===== config.mk =====
export PLATFORM = ihp-sg13g2
export DESIGN_NAME = sub6_stage
export DESIGN_NICKNAME = d
export VERILOG_FILES = /design/src/rtl/sub6_pkg.sv /design/src/rtl/sub6_core.sv /design/src/rtl/sub6_stage.sv
export SDC_FILE = /design/constraint.sdc
export NUM_CORES = 1
export LEC_CHECK = 0
export BUFFER_PORTS_ARGS = -buffer_cell sg13g2_buf_4
export CORE_AREA = 30 30 96 99
export CTS_CLUSTER_DIAMETER = 80
export DETAILED_ROUTE_END_ITERATION = 10
export DIE_AREA = 0 0 126 129
export GPL_TIMING_DRIVEN = 0
export PLACE_DENSITY = 0.75
export SKIP_LAST_GASP = 1
export SYNTH_ARGS = -nofsm -noshare
export SYNTH_HDL_FRONTEND = slang
export SYNTH_HIERARCHICAL = 1
export SYNTH_SLANG_ARGS = --single-unit

===== constraint.sdc =====
create_clock -name clk -period 1.1 [get_ports clk]
set_input_delay 0 -clock clk [delete_from_list [all_inputs] [get_ports clk]]
set_output_delay 0 -clock clk [all_outputs]
set_load 0.05 [all_outputs]

===== src/rtl/sub6_pkg.sv =====
// sub6_pkg: shared constants and FSM state type for the sub6 subtraction stage.
package sub6_pkg;

    // Default operand/result width of the subtractor stage.
    localparam int SUB6_WIDTH = 6;

    // Handshake FSM: wait for operands, compute, hold result for downstream.
    typedef enum logic [1:0] {
        IDLE = 2'd0,
        EXEC = 2'd1,
        DONE = 2'd2
    } sub6_state_t;

endpackage : sub6_pkg


===== src/rtl/sub6_core.sv =====
// sub6_core: purely combinational WIDTH-bit ripple-borrow subtractor built
// from one full-subtractor cell per bit. diff = a - b - bin (mod 2^WIDTH).
module sub6_core
    import sub6_pkg::*;
#(
    parameter int WIDTH = SUB6_WIDTH
) (
    input  logic [WIDTH-1:0] a,
    input  logic [WIDTH-1:0] b,
    input  logic             bin,
    output logic [WIDTH-1:0] diff,
    output logic             bout
);

    // brw[i] is the borrow into bit i; brw[WIDTH] is the borrow out of the MSB.
    logic [WIDTH:0] brw;

    assign brw[0] = bin;

    for (genvar i = 0; i < WIDTH; i++) begin : g_cell
        // Full subtractor: difference bit and borrow to the next bit.
        assign diff[i]  = a[i] ^ b[i] ^ brw[i];
        assign brw[i+1] = (~a[i] & b[i]) | (~(a[i] ^ b[i]) & brw[i]);
    end

    assign bout = brw[WIDTH];

endmodule : sub6_core


===== src/rtl/sub6_stage.sv =====
// sub6_stage: registered, handshaked subtraction stage around sub6_core.
// Operands are captured on the input handshake, the result (diff, borrow_out
// and optional flags) is registered one cycle later and held until the
// downstream handshake completes.
// Optional feature macro: SUB6_FLAGS_EN (zero/ovf flag computation). When it
// is undefined the zero and ovf ports are tied to 0.
module sub6_stage
    import sub6_pkg::*;
#(
    parameter int WIDTH = SUB6_WIDTH
) (
    input  logic             clk,
    input  logic             rst_n,
    input  logic             flush,
    input  logic             in_valid,
    output logic             in_ready,
    input  logic [WIDTH-1:0] a,
    input  logic [WIDTH-1:0] b,
    output logic             out_valid,
    input  logic             out_ready,
    output logic [WIDTH-1:0] diff,
    output logic             borrow_out,
    output logic             zero,
    output logic             ovf
);

    sub6_state_t state_q;
    sub6_state_t state_d;

    logic [WIDTH-1:0] a_q;
    logic [WIDTH-1:0] b_q;
    logic [WIDTH-1:0] diff_c;
    logic             bout_c;
    logic [WIDTH-1:0] diff_q;
    logic             borrow_q;

    logic accept;
    logic capture;

    // A flush on the accept cycle discards the pair; a flush in EXEC
    // leaves the previous result registers untouched.
    assign accept  = (state_q == IDLE) && in_valid && !flush;
    assign capture = (state_q == EXEC) && !flush;

    // Outputs decoded from the state register only.
    assign in_ready  = (state_q == IDLE);
    assign out_valid = (state_q == DONE);

    // Next-state logic; flush overrides every transition.
    always_comb begin
        state_d = state_q;
        if (flush) begin
            state_d = IDLE;
        end else begin
            case (state_q)
                IDLE:    if (in_valid)  state_d = EXEC;
                EXEC:                   state_d = DONE;
                DONE:    if (out_ready) state_d = IDLE;
                default:                state_d = IDLE;
            endcase
        end
    end

    // State register.
    always_ff @(posedge clk or negedge rst_n) begin
        if (!rst_n) begin
            state_q <= IDLE;
        end else begin
            state_q <= state_d;
        end
    end

    // ---- Stage boundary: operand capture on the input handshake ----
    // Operand registers hold the pair stable while the ripple chain settles.
    always_ff @(posedge clk or negedge rst_n) begin
        if (!rst_n) begin
            a_q <= '0;
            b_q <= '0;
        end else if (accept) begin
            a_q <= a;
            b_q <= b;
        end
    end

    // Ripple-borrow subtractor; the LSB borrow-in is always zero.
    sub6_core #(
        .WIDTH (WIDTH)
    ) u_core (
        .a    (a_q),
        .b    (b_q),
        .bin  (1'b0),
        .diff (diff_c),
        .bout (bout_c)
    );

    // ---- Stage boundary: result capture at the end of EXEC ----
    // Result registers stay stable through DONE and across flushes.
    always_ff @(posedge clk or negedge rst_n) begin
        if (!rst_n) begin
            diff_q   <= '0;
            borrow_q <= 1'b0;
        end else if (capture) begin
            diff_q   <= diff_c;
            borrow_q <= bout_c;
        end
    end

    assign diff       = diff_q;
    assign borrow_out = borrow_q;

`ifdef SUB6_FLAGS_EN
    logic zero_q;
    logic ovf_q;

    // Zero flag: every result bit clear.
    function automatic logic calc_zero(input logic [WIDTH-1:0] d);
        return (d == '0);
    endfunction

    // Signed overflow: operands differ in sign and the result sign
    // differs from the minuend sign.
    function automatic logic calc_ovf(input logic sa, input logic sb, input logic sd);
        return (sa ^ sb) & (sa ^ sd);
    endfunction

    // Flag registers captured together with diff.
    always_ff @(posedge clk or negedge rst_n) begin
        if (!rst_n) begin
            zero_q <= 1'b0;
            ovf_q  <= 1'b0;
        end else if (capture) begin
            zero_q <= calc_zero(diff_c);
            ovf_q  <= calc_ovf(a_q[WIDTH-1], b_q[WIDTH-1], diff_c[WIDTH-1]);
        end
    end

    assign zero = zero_q;
    assign ovf  = ovf_q;
`else
    assign zero = 1'b0;
    assign ovf  = 1'b0;
`endif

endmodule : sub6_stage

Word level (Yosys, flattened, before mapping). Cells that the tools add are included.

Register bits: 21. Output and inout bits: 11. Logic and storage cells: 57.

Eq/ne operators: 4. Mux-type cells: 4. Bitwise operators: 38. Reductions and logical operators: 6.

Operators by type and width (number): $and 1x1->1 (11); $not 1->1 (11); $xor 1x1->1 (11); $mux 2 (3); $pmux 2 s3 (1); $or 1x1->1 (5); $logic_and 1x1->1 (3); $ne 3x2->1 const B (1); $ne 3x3->1 const B (1); $eq 2x1->1 const B (1); $eq 2x2->1 const B (1); $logic_not 2->1 (1); $reduce_and 2->1 (1); $logic_not 1->1 (1).

Longest topological paths before layout. Gate-level depths: netlist (run 1).

Depth after elaboration: 12. Depth in mapped cells: 7. Mapped depth without buffers: 7.

Modules after synthesis. The synthesis (run 1) kept the hierarchy.

By module, submodules not included: sub6_stage (instances 1, cells an instance 54, area an instance 1544.1 µm², sequential area each 1028.8 µm²); sub6_core (instances 1, cells an instance 48, area an instance 477.2 µm², sequential area each 0.0 µm²).

Worst setup path before layout (run 1). OpenSTA, ideal clock, no wires.

Path type: register to register. Start: register b_q[0]. End: register borrow_q, in the netlist borrow_out. Setup time: 0.123 ns. Data arrival time: 0.968 ns. Data required time: 0.977 ns. Path slack: 0.008 ns. Stages on the path, launching flop included: 8. Buffers on the path: 0. Period minus slack after synthesis: 1.092 ns. Cell sequence: dfrbpq_1 > or2_1 > a221oi_1 > o21ai_1 > o21ai_1 > and3_1 > o21ai_1 > mux2_1.

Word-level cells in the longest chain between the ends: 11.

RTL lines: start, declared (line sub6_stage.sv:31) `logic [WIDTH-1:0] b_q;`; start signal, assigned (line sub6_stage.sv:78) `b_q <= '0;`; start signal, assigned (line sub6_stage.sv:81) `b_q <= b;`; $and 1x1->1 (2 in a row) (line sub6_core.sv:23) `assign brw[i+1] = (~a[i] & b[i]) | (~(a[i] ^ b[i]) & brw[i]);`; $or 1x1->1 (line sub6_core.sv:23); $and 1x1->1 (line sub6_core.sv:23); $or 1x1->1 (line sub6_core.sv:23); $and 1x1->1 (line sub6_core.sv:23); $or 1x1->1 (line sub6_core.sv:23); $and 1x1->1 (line sub6_core.sv:23); $or 1x1->1 (line sub6_core.sv:23); $and 1x1->1 (line sub6_core.sv:23); $or 1x1->1 (line sub6_core.sv:23); net bout_c (line sub6_stage.sv:33) `logic bout_c;`; end signal, assigned (line sub6_stage.sv:104) `borrow_q <= bout_c;`; end, declared (line sub6_stage.sv:35) `logic borrow_q;`.

The timed path passes the listed nets, and every way through them passes these cells. A chain may end at the register's enable or synchronous reset.

Final worst setup path (run 1). Same ends and word-level chain as after synthesis.

==> results of run 1 <==
==> flip-flops by register name, summed over array words and instances (netlist names) <==
name,cells
borrow_out,1
a_q,6
b_q,6
diff,6
state_q,2
==> worst max path at each step <==
stage                 end  depth (start not counted)
2_1_floorplan  borrow_out                          7
3_3_place_gp   borrow_out                          7
3_5_place_dp   borrow_out                          7
4_1_cts        borrow_out                          7
5_1_grt        borrow_out                          8
6_report       borrow_out                          8
==> through the flow <==
step / area, µm² / setup WS (ns) / std cells
floorplan: 2058 / 0.008420 / 107
global placement: 2420 / -0.07389 / 132
detailed placement: 2449 / -0.09696 / 136
CTS: 2743 / -0.02326 / 162
global route: 2830 / -0.1377 / 168
finish: 2830 / -0.09275 / 168
==> kinds of logic after synthesis <==
| family | Yosys count | synth area share |
|---|---|---|
| mux | 19 | 0.1732 |
| other cells | 1 | 0.003591 |
| compound gates | 11 | 0.05386 |
| simple gates | 30 | 0.1355 |
| xor+xnor | 10 | 0.07181 |
| flops | 21 | 0.5090 |
| buf+inv | 10 | 0.05296 |
==> where the power goes <==
group	total [mW]	switching, mW	internal, mW
sequential	1.42	0.105	1.32
combinational	0.963	0.480	0.483
clock	0.262	0.163	0.0990
total	2.65	0.747	1.90
==> area by class of cell <==
class / instances / area, µm² / area share
Tie cell: 6 / 43.55 / 0.01538
Buffer: 4 / 74.39 / 0.02628
Clock buffer: 5 / 45.36 / 0.01603
Timing Repair Buffer: 53 / 685.8 / 0.2423
Sequential cell: 21 / 1036 / 0.3660
Inverter: 6 / 32.66 / 0.01154
Clock inverter: 3 / 16.33 / 0.005769
Multi-Input combinational cell: 70 / 896.3 / 0.3167
==> timing repair <==
| action | in CTS | in global routing |
|---|---|---|
| pin swaps | 10 | 5 |
| gates resized for setup | 5 | 4 |
| hold buffers | 10 | 3 |
| endpoints found under the hold margin | 10 | 3 |
| setup endpoints to repair | 3 | 11 |
| setup buffers | 8 | 5 |
==> per-layer routing <==
metal,track usage,vias up
Metal4,0,0
Metal1,-,484
Metal5,0,-
Metal2,0.09735,370
Metal3,0.04658,22
==> placed cells by master, fill, tap and decap left out, types with 2 or more instances in the layout <==
| master | count |
|---|---|
| xor2_1 | 2 |
| inv_1 | 9 |
| mux2_1 | 16 |
| a21oi_2 | 2 |
| mux2_2 | 3 |
| buf_4 | 26 |
| buf_2 | 6 |
| nand2_2 | 2 |
| dfrbpq_2 | 4 |
| nor2b_1 | 2 |
| buf_1 | 16 |
| nand2b_1 | 7 |
| dfrbpq_1 | 17 |
| nand2_1 | 2 |
| nor2b_2 | 2 |
| a21oi_1 | 3 |
| dlygate4sd3_1 | 13 |
| tielo | 6 |
| nor3_1 | 3 |
| xnor2_1 | 8 |
| nor2_1 | 5 |
| o21ai_1 | 4 |
==> worst register-to-register path, delay by kind of cell, from the launching register on <==
kind	cells	stage delay, ns
DFF	1	0.21
and+or+nand+nor	4	0.53
muxes	1	0.11
AOI/OAI and AO/OA	2	0.14
buffers and inverters	1	0.11
==> metrics list, run 1 <==
- Final cell utilization of the core: 0.6326
- H-tree level count: 2
- Count of maximum capacitance violations: 0
- After floorplanning, the core was divided into 18 placement rows.
- Element type at the critical path start: register
- In the synthesized netlist the dominant register cell turns out to be dfrbpq_1.
- Area enclosed by the die boundary: 0.01625 mm²
- DR WL Metal4: 126 µm
- Relative slew slack: 0.9041
* Antenna Diode Count: 0
- Estimated wirelength of the detail-placed design: 2854 µm
* Clock tree from TritonCTS: built
- The worst-case IR drop observed on VDD is 0.004681 V.
- Total GRT Usage: 0.03434
- No sink is reached through more buffers than the 2 on the longest clock path.
- The largest total area in the synthesized netlist belongs to dfrbpq_1.
- Proportion of synthesized chip area in sequential cells: 0.5090
- By count the netlist is led by 21 x dfrbpq_1, 16 x mux2_1, 8 x xnor2_1.
* Number of global-route vias before repair: 856
* Max Fanout on Critical Path: 4
- Total Routed Length: 3879 µm
- Global-route wire length before repair: 5832 µm
- Placer Congestion: 0.5002
* Crit path buffers/inverters: 1
- The number of antenna violations at the first check in global routing is 0.
- Across all register-to-register paths, the minimum setup slack is -0.09 ns.
* Largest clock skew in the final design: 0.001730 ns
- In this run the critical register-to-register path is captured at borrow_out.
- In this run the remaining antenna-violating nets after routing total 0.
* Worst path most repeated cell: o21ai_1
- The flow inserted 0 tap cells.
* Net total in the final layout: 184
* Req. time, crit path: 1.18 ns
* Top cells by area, synth: dfrbpq_1 51%, mux2_1 14%, xnor2_1 5.7%
- Syn-to-layout area delta: 40.04%
* Violations in the final reports: setup timing
- In this run, distinct cell masters in the synthesized netlist total 28.
* Core region area: 0.004474 mm²
- Number of buffer cells added on primary ports: 25
- Setup repair after global routing missed its margin: true
- Worst slew pin tran: 0.2404 ns
- Among cell families on the critical path, the largest total delay comes from simple AND/OR/NAND/NOR gates.
- Of the post-synthesis cell area, the dominant cell type holds 0.5090.
- The max-fanout violation count came to 0.
* Setup CP Type: register to register
* Fin Setup TNS: -0.1547 ns
- Routed vias: 876
- Cell chain of the critical path: or2_1 -> nand4_1 -> buf_1 -> o21ai_1 -> nand3_1 -> and3_1 -> o21ai_1 -> mux2_1
- Power per cell area: 935.0 mW/mm²
- Clk sink count: 21
* Ratio of routed vias to standard cells: 5.214
* Portion of the clock cycle consumed by the worst path in the final layout: 1.084
- Pin count of the biggest net entering global routing: 9
- The detailed router put a total of 2252 µm of wire on Metal2.
* Final-layout worst hold slack: 0.01961 ns
- The number of hold-slack violations in the final timing report came to 0.
* Iteration-0 DRC count of the detailed router: 46
* Detailed-router iteration count before antenna repair: 4
- Derived from the worst setup path, the maximum achievable clock frequency is 838.4 MHz.
- 28 I/O pins were placed.
- Dividing the detail-routed wire length by the instance count gives 23.09 µm.
* Peak per-stage delay on the critical path: 0.21 ns
* Drc violations: 0
* Number of fillers in the final layout: 222
* Root buffer cell: buf_2
- Yosys warning total: 4
- In this run, synthesis produced a sequential element count of 21.
* Critical Path Start: b_q[0]
- Tot Pwr: 2.646 mW
- Die boundary width: 126 µm
* Most common cell in the netlist: dfrbpq_1
- Start of the worst register-to-register path: b_q[0]
- The final number of max-transition violations is 0.
- GRT overflow: 0
- Kind of end point of the critical path: register
- Measured in cells, the most critical reg-to-reg path has a length of 8.
* Routed wl Metal3: 1501 µm
* Initial cell density of the core: 0.4517
- Synth Cell Area: 0.002021 mm²
* Destination of the worst hold path: state_q[1]
- Setup violations remaining at the end of the flow were counted as 2.
* Data arrival time of the critical path: 1.27 ns
- Skew-Pair Late Insertion Delay: 0.19 ns
- Measured along the y axis, the die boundary spans 129 µm.
* Hold Crit Class: input pin to register
* Hold wc startpoint: out_ready
* Slowest cell on the critical path: dfrbpq_2
- Crit path time final: 1.193 ns
- Leakage: 126.9 nW
* Proportion of layout cells with a drive suffix above 1: 0.2798
- The number of clock buffers added by TritonCTS is 5.
- A synthesized cell averages 19.82 µm².
- The highest layer touched by signal routing is Metal4.
- Synthesis produced a netlist whose cell count is 102.
- Run status: complete, but fails checks
- Counting instances, the worst hold path has a depth of 3.
* Clock slew at reported path FFs: 0.06 ns
- Once routing completed, OpenROAD measured the worst setup slack at -0.09275 ns.
Power figures use the tool's default switching activity.
==> inputs of run 2 (changes only) <==
--- a/config.mk
+++ b/config.mk
@@ -12,6 +12,7 @@
 export DIE_AREA = 0 0 126 129
 export GPL_TIMING_DRIVEN = 0
 export PLACE_DENSITY = 0.75
+export REMOVE_ABC_BUFFERS = 1
 export SKIP_LAST_GASP = 1
 export SYNTH_ARGS = -nofsm -noshare
 export SYNTH_HDL_FRONTEND = slang
==> run 2 against run 1 <==
Net effect:
- the flow still finishes with violations (setup timing)
- total power decreased by 0.84%
- count of clock-buffer cells in the layout stayed put
- fmax fell by 2.1%
- design area fell by 3.7%
- combinational power decreased by 3.1%
- sequential power about the same
- critical path type unchanged
==> metrics list, run 2 (synthesized netlist as in run 1, its figures left out) <==
- The run finished, with violations left.
- The final reports fail on setup timing.
* Combinational share of power: 0.355 (-0.009)
- The layout net count was 177 (-3.8%).
- The cell count of the worst reg-to-reg path came to 7 (-1).
- Remaining number of nets flagged by the antenna check after routing: 0 (unchanged)
* Worst slew pin tran: 0.2618 ns (+0.02146 ns)
- The detailed-route wire length per cell was 24.41 µm (+5.7%).
* DR WL Metal4: 76 µm (-40%)
- In the layout the commonest cells are 25 x buf_4, 18 x dfrbpq_1, 16 x mux2_1.
- Most common cell after layout, fill and taps aside: buf_4
- The number of design rule violations left after detail routing came to 0 (unchanged).
* Root buffer cell: buf_2
- The via count is 890 (+1.6%).
- Hold Crit Class: input pin to register
- The final worst setup slack was -0.1181 ns (-0.02531 ns).
- Core region area: 0.004474 mm² (unchanged)
- Setup repair after global routing missed its margin: true
- Number of global-route vias before repair: 856 (unchanged)
- Clock group share of total power: 0.103 (+0.004)
- Maximum operating frequency: 821.0 MHz (-2.1%)
- By instance count, the cell type seen most on the critical path is o21ai_1.
- The overall routing resource usage is 0.03358 (-0.0007589).
- Among all stages on the critical path, the largest delay is contributed by dfrbpq_2.
- The Metal3 wire length was 1493 µm (-0.53%).
- The total of endpoints with negative setup slack in the final report is 3 (+1).
- Placer Congestion: 0.4919 (-1.7%)
- The number of rows in the core area came to 18 (unchanged).
- The number of clock sinks was 21 (unchanged).
- The largest driver fanout on the critical path was 4 (unchanged).
- Final-layout worst hold slack: 0.02224 ns (+0.002632 ns)
- Skew-Pair Late Insertion Delay: 0.20 ns (about the same)
- The number of antenna cells inserted came to 0 (unchanged).
* Worst vdd ir: 0.005170 V (+10%)
- Clock tree from TritonCTS: built
- The ratio of cells with drive above 1 in the final layout was 0.2609 (-0.01889).
* Total Routed Length: 3930 µm (+1.3%)
- Max-fanout violation count: 0 (unchanged)
* Initial cell density of the core: 0.4517 (unchanged)
* Clock slew at reported path FFs: 0.07 ns (about the same)
- Number of well taps: 0 (unchanged)
- Psw: 0.7502 mW (+0.47%)
- Peak per-stage delay on the critical path: 0.21 ns (about the same)
- The arrival time at the worst endpoint is 1.30 ns (+0.03 ns).
- Crit path time final: 1.218 ns (+0.02531 ns)
* Area enclosed by the die boundary: 0.01625 mm² (unchanged)
- Die Y-Extent: 129 µm (unchanged)
* Power per cell area: 962.9 mW/mm² (+3.0%)
- Start of the worst register-to-register path: b_q[0]
* Portion of the clock cycle consumed by the worst path in the final layout: 1.107 (+0.02301)
- Kind of end point of the critical path: register
- Hold path depth: 3 (unchanged)
- Number of buffers inserted during clock tree synthesis: 5 (unchanged)
- The wire length of the first global-routing pass is 5731 µm (-1.7%).
- The global-route congestion overflow total was 0 (unchanged).
* Detailed-router iteration count before antenna repair: 4 (unchanged)
* Hold wc startpoint: out_ready
- Count of maximum capacitance violations: 0 (unchanged)
- DRT Metal2 WL: 2361 µm (+4.8%)
* Cell chain of the critical path: or2_1 -> a221oi_1 -> o21ai_1 -> o21ai_1 -> and3_1 -> o21ai_1 -> mux2_1
- Ratio of routed vias to standard cells: 5.528 (+6.0%)
- The proportion of power drawn by flip-flops and latches came to 0.542 (+0.005).
* Clock tree buffer depth: 2 (unchanged)
- The maximum number of pins on one net before global-route repair was 9 (unchanged).
- Reg2reg setup slack: -0.12 ns (-0.03 ns)
- Compared with the post-synthesis result, the final layout area differs by 34.83%.
- Number of buffer cells added on primary ports: 25 (unchanged)
- The top-level port count is 28 (unchanged).
* Antenna violations before repair: 0 (unchanged)
* Final Hold Viols: 0 (unchanged)
* Final max-slew violation count: 0 (unchanged)
* Largest clock skew in the final design: 0.008532 ns (+0.006802 ns)
- The leakage power figure came to 132.4 nW (+4.3%).
- The internal power summed over all cells came to 1.874 mW (-1.4%).
* Final cell utilization of the core: 0.6091 (-0.02352)
- The total number of H-tree levels is 2 (unchanged).
- Destination of the worst hold path: state_q[1]
- The estimated wirelength of the detail-placed design came to 2926 µm (+2.5%).
- The number of violations reported at the end of detailed-routing iteration 0 is 26 (-43%).
* Req. time, crit path: 1.18 ns (about the same)
- Element type at the critical path start: register
* Switch share: 0.2859 (+0.003732)
- Setup CP Type: register to register
- Relative slew slack: 0.8956 (-0.008559)
* Endpoint of the worst-slack reg-to-reg timing path: borrow_out
- Routed signal wires occupy layers up through Metal4.
* Die boundary width: 126 µm (unchanged)
run 2: cell types whose count changed in the layout (fill, tap and decap cells not counted), sizes merged:
| cell | delta |
|---|---|
| buf | -7 |
run 2: routing by layer:
metal | vias up | track usage
Metal3 | 19 | 0.04439
Metal4 | 0 | 0
Metal5 | - | 0
Metal1 | 471 | -
Metal2 | 400 | 0.09676
run 2: how the worst max path moves through the flow:
stage	startpoint	to
2_1_floorplan	b_q[0]	borrow_out
3_3_place_gp	state_q[1]	a_q[3]
3_5_place_dp	b_q[0]	borrow_out
4_1_cts	b_q[0]	borrow_out
5_1_grt	b_q[0]	borrow_out
6_report	b_q[0]	borrow_out
run 2: cell type report:
class,instances,area (µm²)
fillers,219,1749
flip-flops and latches,21,1034
multi-input cells,70,890.9
repair buffers,50,662.3
clock buffers,5,45.36
tie cells,6,43.55
inverters,6,32.66
clock inverters,3,16.33
run 2: critical path: cells and delay by family (launching register included):
kind            cells  cell delay (ns)
mux                 1             0.11
simple gates        2             0.28
flops               1             0.21
compound gates      4             0.51
run 2: what timing repair did:
action	in CTS	in global routing
pin swaps	8	5
endpoints found under the hold margin	10	3
gates resized for setup	2	4
setup buffers	2	4
setup endpoints to repair	3	4
hold buffers	10	3
run 2: per-stage QoR:
step                worst slack (ns)  TNS, ns  total power [mW]  cell area, µm²  std cells
global route                 -0.2332  -0.7377             2.744            2725        161
floorplan                   0.008420        0             2.015            1983        103
detailed placement           -0.1605  -0.2996             2.311            2390        134
CTS                          -0.1041  -0.1880             2.605            2635        154
finish                       -0.1181  -0.2923             2.624            2725        161
global placement             -0.1238   -1.304             2.284            2346        128
run 2: power by group through the flow:
| stage | Combinational [mW] | Sequential (mW) | Clock, mW |
|---|---|---|---|
| 6_report | 0.933 | 1.42 | 0.270 |
| 5_1_grt | 1.00 | 1.44 | 0.297 |
| 4_1_cts | 0.909 | 1.42 | 0.274 |
| 3_5_place_dp | 0.872 | 1.44 | 0 |
| 3_3_place_gp | 0.849 | 1.43 | 0 |
| 2_1_floorplan | 0.398 | 1.62 | 0 |
==> inputs of run 3 (changes only) <==
--- a/config.mk
+++ b/config.mk
@@ -5,6 +5,7 @@
 export SDC_FILE = /design/constraint.sdc
 export NUM_CORES = 1
 export LEC_CHECK = 0
+export ABC_AREA = 1
 export BUFFER_PORTS_ARGS = -buffer_cell sg13g2_buf_4
 export CORE_AREA = 30 30 96 99
 export CTS_CLUSTER_DIAMETER = 80
==> run 3 against run 2 <==
Net effect:
- the flow now finishes without violations
- synthesized area barely moved
- sequential power fell by 4%
- design area fell by 0.20%
- count of clock-buffer cells in the layout unchanged
- global-route usage is 0.30 points higher
- utilization is 0.12 points lower
- clock power is essentially flat
- via count increased by 6.2%
- clock skew shrank 0.0055 ns
- wire length increased by 4.9%
- die area is the same
- register-to-register slack improved by 0.12 ns
- critical endpoint unchanged
- largest power group unchanged
- highest routed layer unchanged
==> metrics list, run 3 <==
* Most common cell after layout, fill and taps aside: nand2_1
- Count of maximum capacitance violations: 0 (unchanged)
- The via count came to 945 (+6.2%).
- Relative slew slack: 0.9021 (+0.006499)
- The worst IR drop on VDD was 0.003466 V (-33%).
- The synthesized cell area came to 0.002023 mm² (about the same).
- The sum of routed wire length over all layers came to 4121 µm (+4.9%).
- Slowest cell on the critical path: dfrbpq_2
- Largest clock skew in the final design: 0.003068 ns (-0.005464 ns)
- The final design utilization is 0.6079 (-0.001217).
- The number of hold-slack violations in the final timing report came to 0 (unchanged).
* Data arrival time of the critical path: 1.18 ns (-0.12 ns)
* Run status: completed
- The placer's final routability congestion estimate came to 0.5239 (+6.5%).
* Die boundary width: 126 µm (unchanged)
* Routed wl Metal3: 1586 µm (+6.2%)
- Core region area: 0.004474 mm² (unchanged)
- Biggest area consumer among synthesized cells: dfrbpq_1
* Maximum operating frequency: 914.3 MHz (+11%)
* Top cells by area, synth: dfrbpq_1 51%, nand2_1 16%, nand3_1 9.0%
- The via count of the first global-routing pass is 963 (+13%).
* Final max-slew violation count: 0 (unchanged)
* H-tree level count: 2 (unchanged)
- The layout net count was 204 (+15%).
* Estimated wirelength of the detail-placed design: 3070 µm (+4.9%)
- Crit path buffers/inverters: 1 (+1)
- Detailed-router iteration count before antenna repair: 4 (unchanged)
- The clock network latency to the later pin of the worst-skew pair is 0.20 ns (about the same).
- Combined area of the multi-input logic cells: 885.4 µm² (-0.61%)
* Antenna Diode Count: 0 (unchanged)
- Final number of setup-violating endpoints: 0 (-3)
- Peak per-stage delay on the critical path: 0.21 ns (about the same)
- The number of antenna violations at the first check in global routing is 0 (unchanged).
- Syn-to-layout area delta: 34.44%
- Worst path most repeated cell: nand2_2
- Area share of the leading cell type in the synthesized netlist: 0.5085 (about the same)
* Most frequently used flop master after synthesis: dfrbpq_1
- Walking the worst path, the cells encountered are inv_4 -> nand2_2 -> o21ai_1 -> nand2_1 -> nand2_2 -> nand2_2 -> nand2_2 -> nand2_2 -> nand2_2 -> nand2_2 -> nand2_2 -> nand2_2 -> nand2_1 -> nand3_1 -> nand2_1.
- The maximum number of pins on one net before global-route repair is 9 (unchanged).
* Placed cell area: 0.002404 mm² (+0.61%)
- Most used standard cells in the synthesized netlist: 44 x nand2_1, 21 x dfrbpq_1, 20 x nand3_1
* Sequential standard cell area: 0.001032 mm² (-0.18%)
- The global-route congestion overflow total was 0 (unchanged).
- Hold Crit Class: input pin to register
- Among all cell types in the netlist, the one instantiated most often is nand2_1.
- Leakage: 125.7 nW (-5.0%)
- The area of the die was 0.01625 mm² (unchanged).
* Post-synthesis register bit count: 21 (unchanged)
- Wirelength per Cell: 21.92 µm (-10%)
* Highest-count cells in the layout ignoring fill and taps: 42 x nand2_1, 25 x buf_4, 20 x nand3_1
- The ratio of cells with drive above 1 in the final layout came to 0.2713 (+0.01041).
* Clock tree buffer depth: 2 (unchanged)
- The instance count of the mapped netlist came to 130 (+27%).
- Element type at the critical path start: register
- Initial cell density of the core: 0.4521 (about the same)
- Yosys warning total: 4 (unchanged)
* Number of fillers in the final layout: 253 (+16%)
- DRT Metal2 WL: 2500 µm (+5.9%)
* Setup CP Type: register to register
- Crit path time final: 1.094 ns (-0.1243 ns)
- The tree is rooted in a buf_2.
* Number of buffer cells added on primary ports: 25 (unchanged)
* Setup repair after global routing missed its margin: true
- Max-fanout violation count: 0 (unchanged)
* Clock tree from TritonCTS: built
- Drc violations: 0 (unchanged)
- The wire length of the first global-routing pass came to 6213 µm (+8.4%).
* Final-layout worst hold slack: 0.01563 ns (-0.006610 ns)
- The count of antenna-violating nets left after detailed routing is 0 (unchanged).
- The number of distinct standard cells referenced by the synthesized netlist was 17 (-39%).
- The number of clock sinks is 21 (unchanged).
- The final critical-path share of the clock period was 0.9944 (-0.1130).
- Tot Pwr: 2.467 mW (-6.0%)
* Number of top-level pins: 28 (unchanged)
- The tap cell count was 0 (unchanged).
- The TritonCTS buffer count came to 5 (unchanged).
- The largest driver fanout on the critical path is 2 (-2).
* Proportion of synthesized chip area in sequential cells: 0.5085 (about the same)
- The slew at the pin with the worst max-slew slack came to 0.2455 ns (-0.01630 ns).
- Final std cell area, no fill: 0.002720 mm² (-0.20%)
* Total GRT Usage: 0.03655 (+0.002972)
- The number of violations reported at the end of detailed-routing iteration 0 came to 59 (+130%).
- Ratio of routed vias to standard cells: 5.027 (-9.1%)
* Clock slew at reported path FFs: 0.07 ns (about the same)
* Synthesized area per cell: 15.56 µm² (-21%)
* Kind of end point of the critical path: register
- Count of standard-cell rows: 18 (unchanged)
* DR WL Metal4: 34 µm (-55%)
- CP top delay family: simple AND/OR/NAND/NOR gates
* Power per cell area: 906.9 mW/mm² (-5.8%)
- The height of the die was 129 µm (unchanged).
* Req. time, crit path: 1.19 ns (about the same)
-- run 3: cell types whose count changed in the layout (fill, tap and decap cells not counted), moves of 4 or more --
cell     change
a21oi_1      -5
nand2_1     +40
nor2_1       -4
nand3_1     +19
mux2_1      -16
nand2_2     +10
-- run 3: worst paths after layout --
check | startpoint | endpoint | slack, ns | cells after the start
worst max register to register | a_q[0] | borrow_out | 0.006 | 15
worst min-delay path | out_ready | state_q[1] | 0.02 | 4
worst min register to register | diff[3] | diff[3] | 0.30 | 2
min in group asynchronous | rst_n | diff[5] | 0.19 | 2
worst max-delay path | a_q[0] | borrow_out | 0.006 | 15
max in group asynchronous | rst_n | a_q[3] | 0.59 | 3
-- run 3: cells by family (layout without fill, tap and decap cells) --
group                  after synthesis  count (layout)  synth area share
XOR/XNOR                            10              10           0.07175
other                                1               4          0.003587
AND/OR/NAND/NOR                     86              86            0.3578
buffers and inverters               11              66           0.05381
AO/OA/AOI/OAI                        1               1          0.004484
flip-flops                          21              21            0.5085
-- run 3: timing repair --
item / 4_1_cts / 5_1_grt
pin swaps: 0 / 2
gates resized for setup: 2 / 4
setup endpoints to repair: 2 / 10
hold endpoints to repair: 12 / 0
hold buffers: 12 / 0
setup buffers: 2 / 4
-- run 3: layer usage --
layer | global-route usage | share of wire | vias up
Metal5 | 0 | 0 | -
Metal4 | 0 | 0.0083 | 0
Metal3 | 0.05142 | 0.38 | 8
Metal2 | 0.1012 | 0.61 | 406
Metal1 | - | - | 531
-- run 3: worst min-delay path, cell delays in order --
cell	delay [ns]
buf_4	0.06
nor2_1	0.03
nand2_1	0.04
nand2_1	0.05
-- run 3: area by class of cell --
class | count | area share
Sequential cell | 21 | 0.3796
Multi-Input combinational cell | 97 | 0.3255
Timing Repair Buffer | 53 | 0.2495
Clock buffer | 5 | 0.01668
Inverter | 5 | 0.01201
Tie cell | 4 | 0.01067
Clock inverter | 3 | 0.006004
-- run 3: power breakdown --
part | internal (mW) | total [mW] | switching [mW]
clock network | 0.0990 | 0.267 | 0.168
registers | 1.29 | 1.37 | 0.0839
logic | 0.356 | 0.830 | 0.474
-- run 3: per-stage QoR --
step / setup slack [ns] / TNS (ns) / instances
after floorplan: 0.07554 / 0 / 127
after global placement: 0.01900 / 0 / 152
after detailed placement: 0.001894 / 0 / 162
after CTS: 0.004184 / 0 / 184
after global routing: -0.07484 / -0.1428 / 188
final: 0.006215 / 0 / 188
